[src/rtl/tinyalu_core.sv]
// TinyALU core: single-cycle add/and/xor, multi-cycle multiply, one-cycle done pulse.
// Operands are latched on accept; result is registered and held between completions.
module tinyalu_core #(
  parameter int unsigned MUL_LATENCY = 3
) (
  input  logic        clk,
  input  logic        reset,
  input  logic [7:0]  A,
  input  logic [7:0]  B,
  input  logic [2:0]  op,
  input  logic        start,
  output logic        done,
  output logic [15:0] result,
  output logic        busy
);

  typedef enum logic [1:0] {
    IDLE     = 2'd0,
    EXEC     = 2'd1,
    MUL_WAIT = 2'd2,
    DONE     = 2'd3
  } state_t;

  localparam logic [2:0] NO_OP  = 3'b000;
  localparam logic [2:0] ADD_OP = 3'b001;
  localparam logic [2:0] AND_OP = 3'b010;
  localparam logic [2:0] XOR_OP = 3'b011;
  localparam logic [2:0] MUL_OP = 3'b100;
  localparam logic [2:0] RST_OP = 3'b111;

  localparam logic [2:0] CNT_LOAD = 3'(MUL_LATENCY - 1);

  state_t      state_q, state_d;
  logic [2:0]  cnt_q, cnt_d;
  logic [7:0]  a_q, a_d;
  logic [7:0]  b_q, b_d;
  logic [15:0] result_q, result_d;
  logic [15:0] mul_w;
  logic [8:0]  sum_w;

  assign sum_w = {1'b0, A} + {1'b0, B};
  // Product of the latched operands; settles over the MUL_WAIT cycles.
  assign mul_w = {8'b0, a_q} * {8'b0, b_q};

  always_ff @(posedge clk) begin
    if (reset) begin
      state_q  <= IDLE;
      cnt_q    <= 3'd0;
      a_q      <= 8'd0;
      b_q      <= 8'd0;
      result_q <= 16'h0000;
    end else begin
      state_q  <= state_d;
      cnt_q    <= cnt_d;
      a_q      <= a_d;
      b_q      <= b_d;
      result_q <= result_d;
    end
  end

  always_comb begin
    state_d  = state_q;
    cnt_d    = cnt_q;
    a_d      = a_q;
    b_d      = b_q;
    result_d = result_q;
    case (state_q)
      IDLE: begin
        if (start) begin
          a_d = A;
          b_d = B;
          case (op)
            ADD_OP: begin
              result_d = {7'b0, sum_w};
              state_d  = DONE;
            end
            AND_OP: begin
              result_d = {8'b0, A & B};
              state_d  = DONE;
            end
            XOR_OP: begin
              result_d = {8'b0, A ^ B};
              state_d  = DONE;
            end
            MUL_OP: begin
              cnt_d   = CNT_LOAD;
              state_d = MUL_WAIT;
            end
            RST_OP: begin
              result_d = 16'h0000;
            end
            NO_OP:   state_d = DONE;
            default: state_d = DONE;
          endcase
        end
      end
      MUL_WAIT: begin
        if (cnt_q == 3'd1) begin
          result_d = mul_w;
          state_d  = DONE;
        end else begin
          cnt_d = cnt_q - 3'd1;
        end
      end
      DONE:    state_d = IDLE;
      // Single-cycle ops resolve on the accept edge, so EXEC is never entered.
      default: state_d = IDLE;
    endcase
  end

  assign done   = (state_q == DONE);
  assign busy   = (state_q != IDLE);
  assign result = result_q;

endmodule
[config.mk]
export PLATFORM = asap7
export DESIGN_NAME = tinyalu_core
export DESIGN_NICKNAME = d
export VERILOG_FILES = /design/src/rtl/tinyalu_core.sv
export SDC_FILE = /design/constraint.sdc
export NUM_CORES = 1
export LEC_CHECK = 0
export BUFFER_PORTS_ARGS = -buffer_cell BUFx2_ASAP7_75t_R
export CAP_MARGIN = 5
export CORE_MARGIN = 1
export CORE_UTILIZATION = 55
export CORNER = BC
export CTS_CLUSTER_DIAMETER = 5
export DETAILED_ROUTE_END_ITERATION = 10
export GPL_ROUTABILITY_DRIVEN = 0
export PLACE_DENSITY = 0.78
export SLEW_MARGIN = 10
export SYNTH_ARGS = -nofsm -noshare
export SYNTH_HDL_FRONTEND = slang
export SYNTH_SLANG_ARGS = --single-unit
export TNS_END_PERCENT = 100
[constraint.sdc]
# times in ps, capacitances in fF
create_clock -name clk -period 758 [get_ports clk]
set_clock_uncertainty 5 [all_clocks]
set_input_delay 151.6 -clock clk [delete_from_list [all_inputs] [get_ports clk]]
set_output_delay 151.6 -clock clk [all_outputs]
set_load 2 [all_outputs]
After elaboration in Yosys (flattened, before gate mapping)
Cells that the tools add are included.
{ "totals": {"register_bits": 37, "out_inout_bits": 18, "wordCells": 43} }
{ "op_classes": {"n_bitwise": 2, "n_addsub": 2, "mul": 1, "reduce_logical": 7, "n_mux": 12, "eq_ne": 14} }
{ "op_table": {"columns": ["cell", "n"], "rows": [
  ["16-bit one-hot mux with 4 select lines", 1],
  ["16-bit two-way mux", 2],
  ["16-bit one-hot mux with 2 select lines", 1],
  ["8-bit by 8-bit multiplier with 16-bit output", 1],
  ["8-bit by 8-bit adder with 9-bit output", 1],
  ["3-bit two-way mux", 3],
  ["8-bit AND", 1],
  ["2-bit != test, second input constant", 4],
  ["2-bit one-hot mux with 2 select lines", 2],
  ["4-bit AND reduction", 2],
  ["8-bit XOR", 1],
  ["3-bit by 1-bit == test with 1-bit output, second input constant", 2],
  ["3-bit by 2-bit == test with 1-bit output, second input constant", 2],
  ["3-bit == test, second input constant", 2],
  ["3-bit one-hot mux with 2 select lines", 1],
  ["5-bit by 1-bit != test with 1-bit output, second input constant", 1],
  ["2-bit == test, second input constant", 2],
  ["2-bit two-way mux", 2],
  ["2-bit nonzero test", 2],
  ["3-bit AND reduction", 1],
  ["3-bit by 1-bit subtractor with 3-bit output, second input constant", 1],
  ["2-bit zero test", 1],
  ["2-bit by 1-bit != test with 1-bit output, second input constant", 1],
  ["2-bit AND reduction", 1]
]} }

Depth between registers and ports, before layout
Gate-level depths: netlist (run 1).
{ "depth": {"depth_word": 4, "ltp_mapped": 19} }

Worst setup path before layout (run 1)
Ideal clock, no wire load.
{ "synth_timing": {"path_kind": "flip-flop to flip-flop", "from": "reg a_q[0]", "to": "reg result_q[13], in the netlist result[13]", "synth_period_minus_slack_ps": 468.7, "setup_time_ps": 15.4, "path_slack_ps": 289.3, "arrival_time_ps": 448.3, "path_stages_with_launch": 19, "cell_sequence": "DFFHQNx1 > BUFx2 > OR4x1 > INVx1 > FAx1 > XOR2x2 > FAx1 > INVx1 > FAx1 > INVx1 > FAx1 > INVx1 > FAx1 > MAJx2 > AOI211x1 > OA21x2 > AO32x1 > XOR2x2 > AO32x1"} }
{ "synth_between": {"elab_chain_cells": 3} }
{ "synth_lines": {"columns": ["item", "line_no", "source"], "rows": [
  ["start: declaration", "35", "logic [7:0] a_q, a_d;"],
  ["start signal: assignment", "49", "a_q <= 8'd0;"],
  ["start signal: assignment", "55", "a_q <= a_d;"],
  ["8-bit by 8-bit multiplier with 16-bit output", "43", "assign mul_w = {8'b0, a_q} * {8'b0, b_q};"],
  ["16-bit two-way mux", "98", "if (cnt_q == 3'd1) begin"],
  ["16-bit one-hot mux with 2 select lines", "67", "case (state_q)"],
  ["end signal: assignment", "57", "result_q <= result_d;"],
  ["end: declaration", "37", "logic [15:0] result_q, result_d;"]
]} }
No other way between the ends. The select of a mux whose other input is x is not followed.
A chain may end at the register's enable or synchronous reset.

Worst setup path in the final report (run 1)
{ "layout_timing": {"from": "reg b_q[2]", "to": "reg result_q[14], in the netlist result[14]"} }
{ "layout_between": {"elab_chain_cells": 3} }
{ "layout_lines": {"columns": ["item", "line_no", "source"], "rows": [
  ["start: declaration", "36", "logic [7:0] b_q, b_d;"],
  ["start signal: assignment", "50", "b_q <= 8'd0;"],
  ["start signal: assignment", "56", "b_q <= b_d;"],
  ["8-bit by 8-bit multiplier with 16-bit output", "43", null],
  ["16-bit two-way mux", "98", null],
  ["16-bit one-hot mux with 2 select lines", "67", null]
]} }
No other way between the ends. The select of a mux whose other input is x is not followed.

==> results of run 1 <==
[cells by family (layout without fill, tap and decap cells)]
| logic type | after synthesis | after routing |
|---|---|---|
| flops | 37 | 37 |
| xor+xnor | 49 | 49 |
| simple gates | 156 | 156 |
| fa+ha+maj | 52 | 52 |
| compound gates | 99 | 99 |
| buf+inv | 127 | 143 |
[worst reg2reg max path, delay by kind of cell (launching register included)]
kind / cells / stage delay [ps]
AND/OR/NAND/NOR: 3 / 76
AO/OA/AOI/OAI: 4 / 97
flip-flops: 1 / 78
buffers and inverters: 3 / 43
adder cells (fa/ha/maj): 4 / 187
[final timing paths]
| path | start | to | slack (ps) |
|---|---|---|---|
| worst max-delay path | b_q[2] | result[14] | 264 |
| worst min register to register | result[0] | result[0] | 38 |
| worst min-delay path | result[0] | result[0] | 38 |
| worst max register to register | b_q[2] | result[14] | 264 |
[cell usage after synthesis]
master	n	area share, %
INVx1	95	6.8
NOR2x1	65	9.4
FAx1	43	14
DFFHQNx1	37	18
NAND2x1	31	4.5
BUFx2	28	3.4
OA211x2	28	5.4
XNOR2x2	28	7.4
AO21x1	22	3.2
XOR2x2	19	5.0
AND2x2	16	2.3
AND3x1	13	1.9
OR2x2	13	1.9
OR3x1	12	1.7
OA21x2	11	1.8
MAJx2	9	1.9
AO221x1	7	1.7
OAI21x1	7	1.3
AO32x1	6	1.2
OAI22x1	5	1.2
OR4x1	5	0.84
AOI211x1	3	0.86
BUFx6f	3	0.72
AOI21x1	2	0.38
OA22x2	2	0.48
XNOR2x1	2	0.58
AO22x1	1	0.22
AO32x2	1	0.22
AOI221x1	1	0.34
AOI22x1	1	0.24
INVx2	1	0.096
NAND3x1	1	0.26
OA222x2	1	0.29
OA31x2	1	0.36
[placed cells by master (no fill, tap or decap), types with 13 or more instances in the layout]
| master | netlist | layout |
|---|---|---|
| AND2x2 | 16 | 16 |
| AND3x1 | 13 | 13 |
| AO21x1 | 22 | 22 |
| BUFx2 | 28 | 44 |
| DFFHQNx1 | 37 | 37 |
| FAx1 | 43 | 43 |
| INVx1 | 95 | 95 |
| NAND2x1 | 31 | 31 |
| NOR2x1 | 65 | 65 |
| OA211x2 | 28 | 28 |
| OR2x2 | 13 | 13 |
| XNOR2x2 | 28 | 28 |
| XOR2x2 | 19 | 19 |
[where the power goes]
part	switching (mW)	internal (mW)
Clock	0.0274	0.0222
Sequential	0.0189	0.0840
Combinational	0.0625	0.0632
[cell type report]
type	instances	area, um^2	area share, %
multi-input cells	356	43.27	67.45
flip-flops and latches	37	10.79	16.82
inverters	96	4.214	6.568
repair buffers	39	2.843	4.432
well taps	76	2.216	3.455
clock buffers	7	0.7144	1.114
clock inverters	1	0.1021	0.1591
[sequential cells by signal, indices dropped and copies added, names as in the netlist]
signal,flops
cnt_q,3
b_q,8
a_q,8
result,16
state_q,2
[per-layer routing]
layer	routed length, um	vias up
M7	0	-
M6	0	0
M5	19	0
M4	87	23
M3	576	197
M2	395	2341
M1	-	1593
==> metrics, run 1 <==
share of cells above drive strength 1 33.02%; largest net degree at the start of global routing 34; Mapped Avg Cell Area 0.1168 um^2; clock latency on the worst-skew pair 41 ps; setup bufs post-CTS 0; dpl cell area 63.34 um^2; crit end category flop; most frequent CP cell FAx1; drt total wl 1078 um; post-cts sizing count 0; slew margin rel. 38.14%; Total Nets Final 600; Iter 0 DRT Violations 192; Synth-to-Final Area Change 5.591%; Lkg Pwr 42.18 nW; FMAX 2024 MHz; Hold WC Path Type reg -> reg; crit path cell chain NOR2x1 -> FAx1 -> INVx1 -> FAx1 -> INVx1 -> FAx1 -> INVx1 -> FAx1 -> OA222x2 -> OA21x2 -> OR4x1 -> AOI221x1 -> OR3x1 -> AO32x1; Die W 12.51 um; crit-path max FO 13; Worst-Margin Slew 198.0 ps; Worst path depth 14; # clock sinks 37; FILL cells 575; Ys Warns 1; Data required, critical path 785 ps; final worst slack 263.8 ps; syn_nets 585; status finished clean; die footprint 156.5 um^2; non-filler cells, final 612; TritonCTS clock tree built; WHS 37.66 ps; worst reg-to-reg path cell count 14; Synth Cell Area 60.76 um^2; post-synth cell types 34; first-pass GRT wire length 1813 um; Core ar. 107.5 um^2; kind of critical path reg -> reg; wire per inst 1.761 um; simple-gate share of the synthesized area 22.70%; main combinational cell family by area after synthesis simple AND/OR/NAND/NOR gates; H-Tree Depth 2; PwrDens 4337 mW/mm^2; global route overflow 0; final worst path period share 65.19%; DR vias 4,154; GR Layer Usage M2 20.03%; Clock transition at path regs 29 ps; Seq cells post-synth 37; GR Layer Usage M3 19.33%; delay-heaviest family, CP adder cells; # hold bufs at CTS 0; Adder-Cell Fraction of Synth Area 16.39%; Pwr Total 278.2 uW; Final ANT Viol Nets 0; Compound-Gate Fraction of Synth Area 19.15%; Pre-antenna DRT Iters 4; vias in the first global route 4,051; number of diodes 0; crit path DAT 521 ps; CTS buffer count 5; all-layer global routing usage 8.894%; sequential-to-total area share from yosys stat 17.76%; post-route cell area 64.15 um^2; Max Slew Vio Count 0; number of remaining DRC errors 0; WHS Path Cells 1; Max VDD drop 0.002117 V; Largest stage delay, worst path 83 ps; dpl hpwl 883.3 um; minimum clock period 494.2 ps; utilization after layout 59.69%; xor and xnor fraction of the mapped netlist area 12.98%; Initial Util 56.52%; WP buf/inv 3; busiest layer in global routing M2; max-cap violation count 0; CP startpoint kind flop; Syn Inst Count 520; clock tree buffer depth 2; setup TNS 0 ps; Setup-failing EPs final 0; FP Rows 38; M4 Use GR 2.031%; Hold Violations, Final 0; vias per inst 6.788; port bufs 39; Die Ht 12.51 um; top-level I/O count 40; Root Buffer Master BUFx2; placed insts 604; Place WS 266.4 ps; RSZ-0062 raised after global routing false; Slowest cell on crit path FAx1
Note: power is estimated with default switching activity, not from simulation.
==> inputs of run 2 (changes only) <==
==> constraint.sdc (replaced) <==
# times in ps, capacitances in fF
create_clock -name clk -period 520 [get_ports clk]
set_clock_uncertainty 5 [all_clocks]
set_input_delay 104 -clock clk [delete_from_list [all_inputs] [get_ports clk]]
set_output_delay 104 -clock clk [all_outputs]
set_load 2 [all_outputs]
==> run 2 against run 1 <==
Effect of this change: worst setup slack got worse by 230 ps; cell count increased by 1.5%; global-route usage increased by 0.33 points; first-iteration DRC count decreased by 57%; power increased by 59%; sequential share of layout area decreased by 0.32 points.
==> metrics, run 2 (synthesis results as in run 1) <==
global route overflow 0; max reg flops 16; Seq pwr share 32.1%; Max VDD drop 0.003145 V; Pre-antenna DRT Iters 5; CP startpoint kind flop; Synth-to-Final Area Change 7.631%; vias in the first global route 4,130; # clock sinks 37; share of cells above drive strength 1 34.13%; Core ar. 107.5 um^2; number of diodes 0; clock tree buffer depth 2; Int Pwr 282.3 uW; clock latency on the worst-skew pair 41 ps; all-layer global routing usage 9.227%; port bufs 39; crit-path max FO 9; slew margin rel. 36.33%; top-level I/O count 40; die footprint 156.5 um^2; utilization after layout 60.84%; PwrDens 6759 mW/mm^2; wire per inst 1.773 um; max-cap violation count 0; crit end category flop; Largest stage delay, worst path 82 ps; kind of critical path reg -> reg; Initial Util 56.52%; vias per inst 6.892; largest net degree at the start of global routing 34; worst reg2reg setup slack 35 ps; FILL cells 567; final worst path period share 93.29%; Die Ht 12.51 um; # hold bufs at CTS 0; worst reg-to-reg path cell count 15; crit path cell chain BUFx3 -> NOR2x1 -> FAx1 -> INVx1 -> FAx1 -> INVx1 -> FAx1 -> INVx1 -> FAx1 -> OA222x2 -> OA21x2 -> OR4x1 -> AOI221x1 -> OR3x1 -> AO32x1; most frequent CP cell FAx1; dpl cell area 64.12 um^2; first-pass GRT wire length 1892 um; DR vias 4,280; FP Rows 38; Worst Hold Path EP result[0]; Max Slew Vio Count 0; setup TNS 0 ps; TritonCTS clock tree built; Lkg Pwr 43.65 nW; minimum clock period 485.1 ps; WHS 36.76 ps; logic gate share of total power 44.2%; post-cts sizing count 0; Sw Ratio 36.12%; status finished clean; H-Tree Depth 2; Root Buffer Master BUFx2; crit path DAT 512 ps; number of remaining DRC errors 0; Final ANT Viol Nets 0; WHS Path Cells 1; Worst-Margin Slew 203.7 ps; Total Nets Final 609; Reg2Reg Capture Point result[14]; dpl hpwl 905.9 um; drt total wl 1101 um; Hold Violations, Final 0; Net Switching 159.6 uW; most frequent cells in the layout 95 x INVx1, 65 x NOR2x1, 44 x BUFx2, 43 x FAx1, 37 x DFFHQNx1; final worst slack 34.87 ps; most common cell after layout, fill and taps aside INVx1; Data required, critical path 547 ps; Slowest cell on crit path FAx1; Clock transition at path regs 29 ps; CTS buffer count 5; post-route cell area 65.39 um^2; Iter 0 DRT Violations 82; RR Startpoint b_q[2]; Die W 12.51 um; Place WS 35.44 ps; FMAX 2061 MHz; Clock power frac 23.6%; Setup-failing EPs final 0; RSZ-0062 raised after global routing false; setup bufs post-CTS 0; Hold WC Path Type reg -> reg; min-delay src result[0]
-- run 2: cell types whose count changed in the layout (fill, tap and decap cells not counted), sizes merged --
cell	delta
BUF	+10
INV	-1
-- run 2: worst max-delay path: cells and delay by family (launching register included) --
kind,cells,cell delay (ps)
adders and majority gates,4,181
AOI/OAI and AO/OA,4,95
and+or+nand+nor,3,62
DFF,1,62
buffers and inverters,4,68
-- run 2: worst max-delay path by stage --
stage	from	to	cells after the start
2_1_floorplan	a_q[0]	result[13]	18
3_3_place_gp	b_q[2]	result[14]	15
3_5_place_dp	b_q[2]	result[14]	15
4_1_cts	b_q[2]	result[14]	15
5_1_grt	b_q[2]	result[14]	15
6_report	b_q[2]	result[14]	15
-- run 2: metal layers --
layer,track usage [%],vias to the layer above,wire length [um]
M3,20.50,225,596
M4,2.214,29,97
M7,0,-,0
M5,1.562,0,25
M1,-,1611,-
M2,20.15,2415,382
M6,0,0,0
-- run 2: metrics by stage --
stage          std cells  power (mW)
5_1_grt              621      0.4566
3_3_place_gp         613      0.3395
4_1_cts              621      0.4434
2_1_floorplan        520      0.3177
6_report             621      0.4420
3_5_place_dp         613      0.3416
-- run 2: final cells by class --
class,instances,area [um^2],area share [%]
inverter,96,4.214,6.444
clock buffer,8,1.268,1.940
timing repair buffer,48,3.630,5.552
multi-input combinational,356,43.27,66.18
tap,76,2.216,3.389
sequential,37,10.79,16.50
-- run 2: power groups by stage --
stage | combinational, mW | clock, mW | sequential (mW)
2_1_floorplan | 0.185 | 0 | 0.133
3_3_place_gp | 0.193 | 0 | 0.146
3_5_place_dp | 0.195 | 0 | 0.146
4_1_cts | 0.196 | 0.105 | 0.142
5_1_grt | 0.205 | 0.109 | 0.143
6_report | 0.196 | 0.104 | 0.142
